**src/rtl/ring_counter_pkg.sv**
```systemverilog
// Shared constants and helpers for the one-hot ring counter.
// The same helpers are used by the RTL and by the one-hot checker.
package ring_counter_pkg;

  localparam int RING_DEFAULT_WIDTH = 4;
  localparam int RING_MAX_WIDTH     = 32;

  // Default reset pattern: only bit 0 set.
  function automatic logic [31:0] onehot_init(input int width);
    return (width > 0) ? 32'd1 : 32'd0;
  endfunction

  // A vector is one-hot when it is non-zero and has no second bit set.
  function automatic logic is_onehot(input logic [31:0] v);
    return (v != 32'd0) && ((v & (v - 32'd1)) == 32'd0);
  endfunction

endpackage

```
**src/rtl/ring_onehot_check.sv**
```systemverilog
// Combinational lockout detector for the ring state.
// Flags zero-hot or multi-hot patterns so the ring reloads INIT.
module ring_onehot_check
  import ring_counter_pkg::*;
#(
  parameter int WIDTH = RING_DEFAULT_WIDTH
) (
  input  logic [WIDTH-1:0] vec,
  output logic             recover
);

  // Recovery select: high for any pattern that is not exactly one-hot.
  always_comb begin
    recover = !is_onehot(32'(vec));
  end

endmodule

```
**src/rtl/ring_counter_4bit.sv**
```systemverilog
// Free-running one-hot ring counter (rotating phase strobe).
// Illegal states self-heal to INIT on the next clock edge.
module ring_counter_4bit
  import ring_counter_pkg::*;
#(
  parameter int               WIDTH       = RING_DEFAULT_WIDTH,
  parameter logic [WIDTH-1:0] INIT        = WIDTH'(onehot_init(WIDTH)),
  parameter bit               ROTATE_LEFT = 1'b1
) (
  input  logic             clk,
  input  logic             reset,
  output logic [WIDTH-1:0] count
);

  if (WIDTH < 2) begin : g_bad_width_lo
    $fatal(1, "ring_counter_4bit: WIDTH must be at least 2");
  end

  if (WIDTH > RING_MAX_WIDTH) begin : g_bad_width_hi
    $fatal(1, "ring_counter_4bit: WIDTH must be at most 32");
  end

  if (!is_onehot(32'(INIT))) begin : g_bad_init
    $fatal(1, "ring_counter_4bit: INIT must be one-hot");
  end

  logic [WIDTH-1:0] count_q;
  logic [WIDTH-1:0] rot;
  logic             recover;

  ring_onehot_check #(
    .WIDTH (WIDTH)
  ) u_chk (
    .vec     (count_q),
    .recover (recover)
  );

  // Rotation direction is fixed at elaboration time.
  if (ROTATE_LEFT) begin : g_rot_left
    always_comb begin
      rot = {count_q[WIDTH-2:0], count_q[WIDTH-1]};
    end
  end else begin : g_rot_right
    always_comb begin
      rot = {count_q[0], count_q[WIDTH-1:1]};
    end
  end

  // Ring state: async load on reset, reload on lockout, else rotate.
  always_ff @(posedge clk or negedge reset) begin
    if (!reset) begin
      count_q <= INIT;
    end else if (recover) begin
      count_q <= INIT;
    end else begin
      count_q <= rot;
    end
  end

  assign count = count_q;

endmodule

```
**config.mk**
```make
export PLATFORM = ihp-sg13g2
export DESIGN_NAME = ring_counter_4bit
export DESIGN_NICKNAME = d
export VERILOG_FILES = /design/src/rtl/ring_counter_pkg.sv /design/src/rtl/ring_onehot_check.sv /design/src/rtl/ring_counter_4bit.sv
export SDC_FILE = /design/constraint.sdc
export NUM_CORES = 1
export LEC_CHECK = 0
export BUFFER_PORTS_ARGS = -buffer_cell sg13g2_buf_4
export CORE_AREA = 24 24 87 90
export DETAILED_ROUTE_END_ITERATION = 6
export DIE_AREA = 0 0 111 114
export GPL_TIMING_DRIVEN = 0
export PLACE_DENSITY_LB_ADDON = 0.25
export SLEW_MARGIN = 5
export SYNTH_ARGS = -nofsm -noshare
export SYNTH_HDL_FRONTEND = slang
export SYNTH_HIERARCHICAL = 1
export SYNTH_SLANG_ARGS = --single-unit
export TNS_END_PERCENT = 50
```
**constraint.sdc**
```tcl
create_clock -name clk -period 0.8 [get_ports clk]
set_input_delay 0.12 -clock clk [delete_from_list [all_inputs] [get_ports clk]]
set_output_delay 0.12 -clock clk [all_outputs]
set_load 0.01 [all_outputs]
```
# Yosys cells after proc, flatten, opt, wreduce, memory -nomap -nowiden
# Index checks and enable logic that the tools add are counted.
dict set report classes {
  bitwise 1
  n_addsub 1
  n_reduce_logical 3
  muxes 1
}
# cell n
set ops {}
lappend ops {{bitwise AND 4 x 32 -> 32 bit} 1}
lappend ops {{logical NOT 32 bit} 1}
lappend ops {{subtractor 4 x 1 -> 5 bit (second input constant)} 1}
lappend ops {{2-to-1 mux 4 bit} 1}
lappend ops {{nonzero test 4 bit} 1}
lappend ops {{logical AND 1 bit} 1}
dict set report word_totals {
  out_inout_bits 4
  regBits 4
  inputBits 2
  word_cells 7
}

# Depth between registers and ports, before layout
# Gate-level depths: netlist (run 1).
dict set report logic_depth {
  word_depth 5
  mapped_depth 5
  ltp_nobuf 5
}

# Modules after synthesis
# Netlist (run 1), hierarchy kept.
# module seq_area_each_um2 cells_each area_each_um2 instances
set by_module_without_submodules {}
lappend by_module_without_submodules {ring_counter_4bit 196.0 9 234.1 1}
lappend by_module_without_submodules {ring_onehot_check 0.0 6 63.5 1}

# Least setup slack after synthesis (run 1)
# Ideal clock, no wire load.
dict set report synth_timing {
  path_type {register -> register}
  start {reg count_q[2], in the netlist count[2]}
  end {reg count_q[0], in the netlist count[0]}
  path_stages_with_launch 5
  setup_time_ns 0.124
  path_slack_ns 0.062
  arrival_time_ns 0.614
  period_less_slack_ns 0.738
  path_buffers 0
  required_ns 0.676
  cell_sequence {dfrbpq_1 -> xor2_1 -> mux2_1 -> a22oi_1 -> nor2_1}
}
dict set report synth_via {
  elab_chain_len 5
  elab_cells_between_ends 6
  cone_classes {1 x add/sub; 1 x mux; 1 x bitwise; 3 x reduce/logical}
}
# element line_no
set synth_rtl {}
lappend synth_rtl {{from (decl)} ring_counter_4bit.sv:27} ;# logic [WIDTH-1:0] count_q;
lappend synth_rtl {{from (signal assigned)} ring_counter_4bit.sv:56} ;# count_q <= rot;
lappend synth_rtl {{subtractor 4 x 1 -> 5 bit} ring_counter_pkg.sv:15} ;# return (v != 32'd0) && ((v & (v - 32'd1)) == 32'd0);
lappend synth_rtl {{bitwise AND 4 x 32 -> 32 bit} ring_counter_pkg.sv:15}
lappend synth_rtl {{logical NOT 32 bit} ring_counter_pkg.sv:15}
lappend synth_rtl {{logical AND 1 bit *} ring_counter_pkg.sv:15}
lappend synth_rtl {{2-to-1 mux 4 bit *} ring_counter_4bit.sv:53} ;# end else if (recover) begin
# Mark *: on every way between the ends. The rest lies on a longest branch, timed or not.

# Worst setup path in the final report (run 1)
dict set report layout_timing {
  start {reg count_q[3], in the netlist count[3]}
  end {reg count_q[0], in the netlist count[0]}
}
dict set report layout_via {
  elab_chain_len 5
  elab_cells_between_ends 6
  cone_classes {1 x add/sub; 1 x mux; 1 x bitwise; 3 x reduce/logical}
}
# element line_no
set layout_rtl {}
lappend layout_rtl {{subtractor 4 x 1 -> 5 bit} ring_counter_pkg.sv:15}
lappend layout_rtl {{bitwise AND 4 x 32 -> 32 bit} ring_counter_pkg.sv:15}
lappend layout_rtl {{logical NOT 32 bit} ring_counter_pkg.sv:15}
lappend layout_rtl {{logical AND 1 bit} ring_counter_pkg.sv:15}
lappend layout_rtl {{2-to-1 mux 4 bit *} ring_counter_4bit.sv:53}
# Marks and branches as above.

==> flow_summary.toml, run 1 <==
[floorplan]
core_area_um2 = 3800
start_util_pct = 7.82
die_w_um = 111
die_y_um = 114
row_count = 16
io_pins = 6
die_area_um2 = 12700
num_tap_cells = 0

[sta]
slew_viol_final = 0
slew_headroom_pct = 93.1
max_freq_mhz = 1350
finalHoldViolCount = 0
min_period_ns = 0.742
fin_skew_ns = 0.000606
period_share_pct = 92.8
rsz0062_at_grt = "false"
setup_ws_ns = 0.0579
drv_fanout = 0
tightest_slew_ns = 0.173
setup_viol = 0

[placement]
place_hpwl_um = 468
placed_cells = 20
numPortBuffers = 5
routabilityCongestion = 0.498
pre_cts_ws_ns = 0.0117

[cells_and_area]
fin_nets = 29
fin_util_pct = 10.9
largest_reg_flops = 4
fin_cells = 25
multi_input_area_um2 = 90.7
area_growth_pct = 39.6
final_cell_mix = "5 x buf_4, 4 x nor2_1, 3 x buf_2"
fillers = 299
n_antenna_cell = 0
layout-drive-gt1-share_pct = 40.0
final_common_cell = "buf_4"
final-seq-area_um2 = 200

[clocking]
cts_tree = "done"
clock_path_buffers = 2
clk_pin_slew_worst_paths_ns = 0.03
root_buffer = "buf_2"
clock_sinks = 4
cts_buffers = 3
h-tree-depth = 1
clock_latency_ns = 0.13

[job]
timing.max_cap.violations = 0

[power_and_ir_drop]
vdd.ir_drop.worst_v = 0.00261
fin_total_pwr_mw = 0.383
power.density_nw_per_um2 = 922
p_leak_nw = 212

[synthesis]
synthCells = 15
synth_fp_nets = 17
synth.distinct_cells = 7
synth_top_area_share_pct = 65.9
postSynthAreaPerCell_um2 = 19.8
yosysWarnings = 4
yosysTopAreaCell = "dfrbpq_1"
ys_seq_elements = 4
yosysSeqAreaShare_pct = 65.9
synthesis.area_um2 = 298
synthTopCellsByArea = "dfrbpq_1 66%, nor2_1 9.8%, mux2_1 6.1%"

[grt]
grt_pass1_wl_um = 892
grt_overflow = 0
grt_pass1_vias = 136
gr-usage-all-layers_pct = 0.838
antenna_found_initial = 0
grt_max_degree = 5

[worst_setup_path]
cp_max_fo = 4
end_kind = "flip-flop"
worstSetupStartpointType = "flip-flop"
required_ns = 0.81
crit_type = "reg2reg"
worstPathArrival_ns = 0.76

[routing]
highest_layer = "Metal3"
via_per_inst = 5.28
drc_errors = 0
vias = 132
dr_wl_metal3_um = 384
drtPass1Iterations = 2
wl_per_cell_um = 23.0
drtAntennaViolNets = 0
wl_metal4_um = 0
wl_metal2_um = 190
drt_iter0_markers = 7
drt_wl_total_um = 574

[outcome]
status = "finished clean"

[min_path]
hp-class = "in2async"
[through the flow]
stage / area [um^2] / hold slack, ns / TNS [ns]
global placement: 370 / 0.235 / -0.0298
detailed placement: 370 / 0.242 / 0
floorplan: 298 / 0.217 / 0
global route: 415 / 0.162 / 0
CTS: 397 / 0.170 / 0
finish: 415 / 0.172 / 0
[logic make-up (layout without fill, tap and decap cells)]
family                 count (synthesis)  after routing  synth area share [%]
flip-flops                             4              4                  65.9
multiplexers                           1              1                  6.10
XOR/XNOR                               1              1                  4.88
AND/OR/NAND/NOR                        6              6                  15.9
AO/OA/AOI/OAI                          1              1                  3.65
buffers and inverters                  2             12                  3.66
[worst max-delay path, cell delays in order, from the launching register on]
cell	delay [ns]
dfrbpq_2	0.19
xor2_1	0.10
mux2_1	0.12
a22oi_1	0.15
nor2_1	0.07
[layout make-up]
type | count | share of cell area (%)
sequential | 4 | 48.0
multi-input combinational | 9 | 21.8
timing repair buffer | 7 | 21.0
clock buffer | 3 | 6.55
inverter | 2 | 2.62
[final timing paths]
kind / from / endpoint / slack (ns) / cells past startpoint
worst max-delay path: count[3] / count[0] / 0.06 / 4
max in group asynchronous: reset / count[3] / 0.61 / 1
worst min-delay path: reset / count[1] / 0.17 / 1
min in group clk: count[0] / count[1] / 0.25 / 1
worst min register to register: count[0] / count[1] / 0.25 / 1
worst max register to register: count[3] / count[0] / 0.06 / 4
[cells in the mapped netlist, drive strengths merged]
cell	n
inv	2
nor2b	2
xor2	1
nor2	4
dfrbpq	4
mux2	1
a22oi	1
[report_power, final]
part           switching, mW  total, mW  internal [mW]
Sequential                 0      0.260          0.260
Clock                 0.0458      0.119         0.0729
Combinational        0.00222    0.00454        0.00232
Total                 0.0480      0.383          0.335
[layer usage]
layer   global-route usage (%)  vias to the layer above
Metal2                    1.35                       62
Metal1                       -                       70
Metal3                    1.90                        0
Metal5                       0                        -
Metal4                       0                        0
[what timing repair did]
item	in CTS	in global routing
hold buffers	0	0
setup buffers	0	2
resized for setup	0	2
endpoints found under the setup margin	0	4
No activity file was read; power rests on OpenSTA's default activity.
==> inputs of run 2 (changes only) <==
--- a/config.mk
+++ b/config.mk
@@ -5,15 +5,15 @@
 export SDC_FILE = /design/constraint.sdc
 export NUM_CORES = 1
 export LEC_CHECK = 0
-export BUFFER_PORTS_ARGS = -buffer_cell sg13g2_buf_4
 export CORE_AREA = 24 24 87 90
+export CTS_CLUSTER_SIZE = 7
 export DETAILED_ROUTE_END_ITERATION = 6
 export DIE_AREA = 0 0 111 114
+export DONT_BUFFER_PORTS = 1
 export GPL_TIMING_DRIVEN = 0
 export PLACE_DENSITY_LB_ADDON = 0.25
 export SLEW_MARGIN = 5
 export SYNTH_ARGS = -nofsm -noshare
 export SYNTH_HDL_FRONTEND = slang
-export SYNTH_HIERARCHICAL = 1
 export SYNTH_SLANG_ARGS = --single-unit
 export TNS_END_PERCENT = 50
==> flow_summary.toml, run 2 <==
[synthesis]
yosysWarnings = 1
synthTopCellsByArea = "dfrbpq_1 65%, nor4_1 11%, nor4_2 7.2%"
synth_simple_gate_area_share_pct = 27.1
yosysSeqAreaShare_pct = 65.1
synth_xor_area_share_pct = 0
synthesis.area_um2 = 301
synth-main-ff-cell = "dfrbpq_1"
synth_comb_area_leader = "simple AND/OR/NAND/NOR gates"
synth.distinct_cells = 8
synth_top_area_share_pct = 65.1
synth-compound-area-share_pct = 0
yosysTopAreaCell = "dfrbpq_1"
synthTopCellsByCount = "4 x dfrbpq_1, 3 x nor4_1, 2 x nor2b_1"
postSynthAreaPerCell_um2 = 21.5
ys_seq_elements = 4
synthCells = 14
yosys.cell_count.top_type = "dfrbpq_1"
synth_fp_nets = 16
synthMuxAreaShare_pct = 0

[clocking]
root_buffer = "buf_2"
clock_sinks = 4
clk_pin_slew_worst_paths_ns = 0.03
cts_setup_buffers = 0
h-tree-depth = 1
cts_buffers = 3
clock_latency_ns = 0.14
clock_path_buffers = 2
cts_tree = "done"

[min_path]
hp-class = "in2async"

[floorplan]
io_pins = 6
num_tap_cells = 0
row_count = 16
die_y_um = 114
start_util_pct = 7.92
core_area_um2 = 3800
die_w_um = 111
die_area_um2 = 12700

[routing]
drtPass1Iterations = 4
vias = 108
drtAntennaViolNets = 0
via_per_inst = 6.35
wl_per_cell_um = 39.2
drt_wl_total_um = 667
drt_iter0_markers = 6
drc_errors = 0

[grt]
gr-usage-all-layers_pct = 0.863
grt_pass1_wl_um = 950
grt_overflow = 0
grt_max_degree = 7
antenna_found_initial = 0
grt_pass1_vias = 107

[worst_setup_path]
cp_max_fo = 5
ff2ff_path_depth = 2
crit_type = "reg2reg"
r2r_start = "count[2]"
worstPathArrival_ns = 0.72
rrSetupSlack_ns = 0.10
required_ns = 0.82
worstSetupStartpointType = "flip-flop"
r2r_end = "count[0]"
end_kind = "flip-flop"

[placement]
routabilityCongestion = 0.498
numPortBuffers = 0
dpl_cell_area_um2 = 301

[power_and_ir_drop]
vdd.ir_drop.worst_v = 0.000571
p_leak_nw = 216
power.density_nw_per_um2 = 1160

[cells_and_area]
final_cell_mix = "3 x nor4_1, 3 x buf_2, 3 x dfrbpq_1, 2 x nor2b_1"
fin_util_pct = 8.68
design_area_um2 = 330
largest_reg_flops = 4
layout-drive-gt1-share_pct = 41.2
area_growth_pct = 9.64
n_antenna_cell = 0
fin_nets = 21

[sta]
setup_viol = 0
tightest_slew_ns = 0.172
period_share_pct = 87.0
drv_fanout = 0
min_period_ns = 0.696
fin_skew_ns = 0.00105
slew_viol_final = 0
rsz0062_at_grt = "false"
finalHoldViolCount = 0
max_freq_mhz = 1440
slew_headroom_pct = 93.2
setup_tns_ns = 0

[job]
timing.max_cap.violations = 0

[outcome]
status = "finished clean"
-- run 2: cell type report --
cell class | count | area, um^2
fill | 302 | 3470
multi-input combinational | 7 | 81.6
clock buffer | 3 | 27.2
inverter | 3 | 23.6
sequential | 4 | 198
-- run 2: where the power goes --
| group | total [mW] | switching [mW] | internal (mW) |
|---|---|---|---|
| clock network | 0.123 | 0.0496 | 0.0731 |
| registers | 0.261 | 0 | 0.261 |
| logic | 0.00000146 | 0 | 0 |
| total | 0.384 | 0.0496 | 0.334 |
-- run 2: metal layers --
layer / track usage [%] / up-vias / routed length (um)
Metal3: 1.31 / 4 / 317
Metal1: - / 58 / -
Metal4: 0 / 0 / 17
Metal5: 0 / - / 0
Metal2: 2.28 / 46 / 332
-- run 2: critical path: stages (launching register included) --
cell and delay [ns]:
dfrbpq_1 0.25, nor4_1 0.21, or2_1 0.12
-- run 2: through the flow --
stage	setup slack, ns	hold slack [ns]	total power, mW	cells
global placement	0.144	0.221	0.261	14
detailed placement	0.0797	0.222	0.261	14
CTS	0.0653	0.0796	0.384	17
global route	0.0296	0.0692	0.397	17
finish	0.104	0.0790	0.384	17
floorplan	0.191	0.217	0.261	14
-- run 2: logic make-up (layout without fill, tap and decap cells) --
| family | Yosys count | after routing |
|---|---|---|
| and+or+nand+nor | 7 | 7 |
| DFF | 4 | 4 |
| buffers and inverters | 3 | 6 |
-- run 2: how the worst max path moves through the flow --
stage | cells after the start | slack (ns) | start | endpoint
floorplan | 3 | 0.19 | count[1] | count[0]
global placement | 3 | 0.14 | count[1] | count[0]
detailed placement | 3 | 0.08 | count[1] | count[0]
CTS | 3 | 0.07 | count[1] | count[0]
global route | 2 | 0.03 | count[2] | count[0]
finish | 2 | 0.10 | count[2] | count[0]
-- run 2: what timing repair did --
action | in CTS | in global routing
gates resized for setup | 0 | 1
setup endpoints to repair | 0 | 1
hold buffers | 0 | 0
hold endpoints to repair | 0 | 0
==> inputs of run 3 (changes only) <==
--- a/config.mk
+++ b/config.mk
@@ -5,11 +5,12 @@
 export SDC_FILE = /design/constraint.sdc
 export NUM_CORES = 1
 export LEC_CHECK = 0
+export BUFFER_PORTS_ARGS = -buffer_cell sg13g2_buf_4
 export CORE_AREA = 24 24 87 90
+export CTS_CLUSTER_DIAMETER = 40
 export CTS_CLUSTER_SIZE = 7
 export DETAILED_ROUTE_END_ITERATION = 6
 export DIE_AREA = 0 0 111 114
-export DONT_BUFFER_PORTS = 1
 export GPL_TIMING_DRIVEN = 0
 export PLACE_DENSITY_LB_ADDON = 0.25
 export SLEW_MARGIN = 5
==> flow_summary.toml, run 3 (same netlist as run 2, synthesis figures left out) <==
[outcome]
status = "finished clean"

[sta]
min_period_ns = 0.649
max_freq_mhz = 1540
slew_viol_final = 0
slew_headroom_pct = 94.8
setup_tns_ns = 0
period_share_pct = 81.1
setup_viol = 0
finalHoldViolCount = 0
tightest_slew_ns = 0.131
drv_fanout = 0
rsz0062_at_grt = "false"
fin_skew_ns = 0.000297

[floorplan]
die_area_um2 = 12700
start_util_pct = 7.92
row_count = 16
num_tap_cells = 0
core_area_um2 = 3800
die_y_um = 114
die_w_um = 111
io_pins = 6

[routing]
drtPass1Iterations = 2
wl_per_cell_um = 26.0
via_per_inst = 5.45
vias = 120
drt_wl_total_um = 573
drtAntennaViolNets = 0
drt_iter0_markers = 5
drc_errors = 0

[clocking]
cts_buffers = 3
clock_latency_ns = 0.13
h-tree-depth = 1
cts_setup_buffers = 0
cts_tree = "done"
ctsResizeCount = 0
cts_hold_buf = 0
clock_sinks = 4
clk_pin_slew_worst_paths_ns = 0.03
clock_path_buffers = 2
root_buffer = "buf_2"

[worst_setup_path]
worstSetupStartpointType = "flip-flop"
end_kind = "flip-flop"
rrSetupSlack_ns = 0.15
ff2ff_path_depth = 3
cp_max_fo = 6
crit_type = "reg2reg"
worstPathArrival_ns = 0.67
r2r_end = "count[0]"
required_ns = 0.82
r2r_start = "count[1]"

[cells_and_area]
fillers = 295
final_common_cell = "buf_4"
final_cell_mix = "5 x buf_4, 4 x dfrbpq_1, 3 x nor4_1, 3 x buf_2, 2 x nor2b_1"
largest_reg_flops = 4
design_area_um2 = 401
fin_nets = 26
fin_util_pct = 10.5
layout-drive-gt1-share_pct = 50.0
area_growth_pct = 33.1
n_antenna_cell = 0

[power_and_ir_drop]
vdd.ir_drop.worst_v = 0.00385
p_leak_nw = 214
p_switching_mw = 0.0481
power.share.clock_pct = 31.1
p_int_mw = 0.334
p_comb_share_pct = 1.2
sequentialPowerShare_pct = 67.7
switching_share_pct = 12.6
power.density_nw_per_um2 = 954

[grt]
antenna_found_initial = 0
grt_overflow = 0
grt_pass1_vias = 138
gr-usage-all-layers_pct = 0.838
grt_pass1_wl_um = 892
grt_max_degree = 7

[job]
timing.max_cap.violations = 0

[placement]
dpl_cell_area_um2 = 374
routabilityCongestion = 0.493
place_hpwl_um = 468
numPortBuffers = 5

[min_path]
hp-class = "in2async"
## run 3: cell count changes in the layout (fill, tap and decap cells not counted)
| cell | before | now |
|---|---|---|
| dfrbpq_2 | 1 | 0 |
| buf_4 | 0 | 5 |
| dfrbpq_1 | 3 | 4 |
## run 3: cell type report
class | instances | area, um^2 | share of cell area [%]
multi-input cells | 7 | 81.6 | 20.4
inverters | 3 | 23.6 | 5.88
repair buffers | 5 | 72.6 | 18.1
flip-flops and latches | 4 | 196 | 48.9
clock buffers | 3 | 27.2 | 6.79
## run 3: critical path: stages, from the launching register on
cell      delay (ns)
dfrbpq_1        0.24
nor2b_1         0.06
nor4_1          0.14
or2_1           0.11
## run 3: worst max path at each step
stage	startpoint	to	slack, ns	cells after the start
global placement	count[1]	count[0]	0.16	3
CTS	count[1]	count[0]	0.14	3
detailed placement	count[2]	count[0]	0.15	3
global route	count[1]	count[0]	0.06	3
finish	count[1]	count[0]	0.15	3
floorplan	count[1]	count[0]	0.19	3
## run 3: power by group through the flow
stage	logic [mW]	registers, mW	clock network, mW
finish	0.00454	0.259	0.119
global route	0.00508	0.259	0.140
CTS	0.00477	0.259	0.122
detailed placement	0.00475	0.261	0
global placement	0.00475	0.261	0
floorplan	0.00000146	0.261	0
## run 3: routing by layer
layer   track usage (%)  part of all wire, %  wire length (um)
Metal2            0.926                   26               148
Metal3             2.22                   74               425
Metal4                0                    0                 0
Metal5                0                    0                 0
## run 3: through the flow
stage / cells / total power, mW / hold slack [ns] / setup WS [ns]
after global placement: 19 / 0.266 / 0.276 / 0.157
after global routing: 22 / 0.403 / 0.162 / 0.0573
final: 22 / 0.383 / 0.173 / 0.151
after CTS: 22 / 0.386 / 0.172 / 0.138
after floorplan: 14 / 0.261 / 0.217 / 0.191
after detailed placement: 19 / 0.266 / 0.281 / 0.150
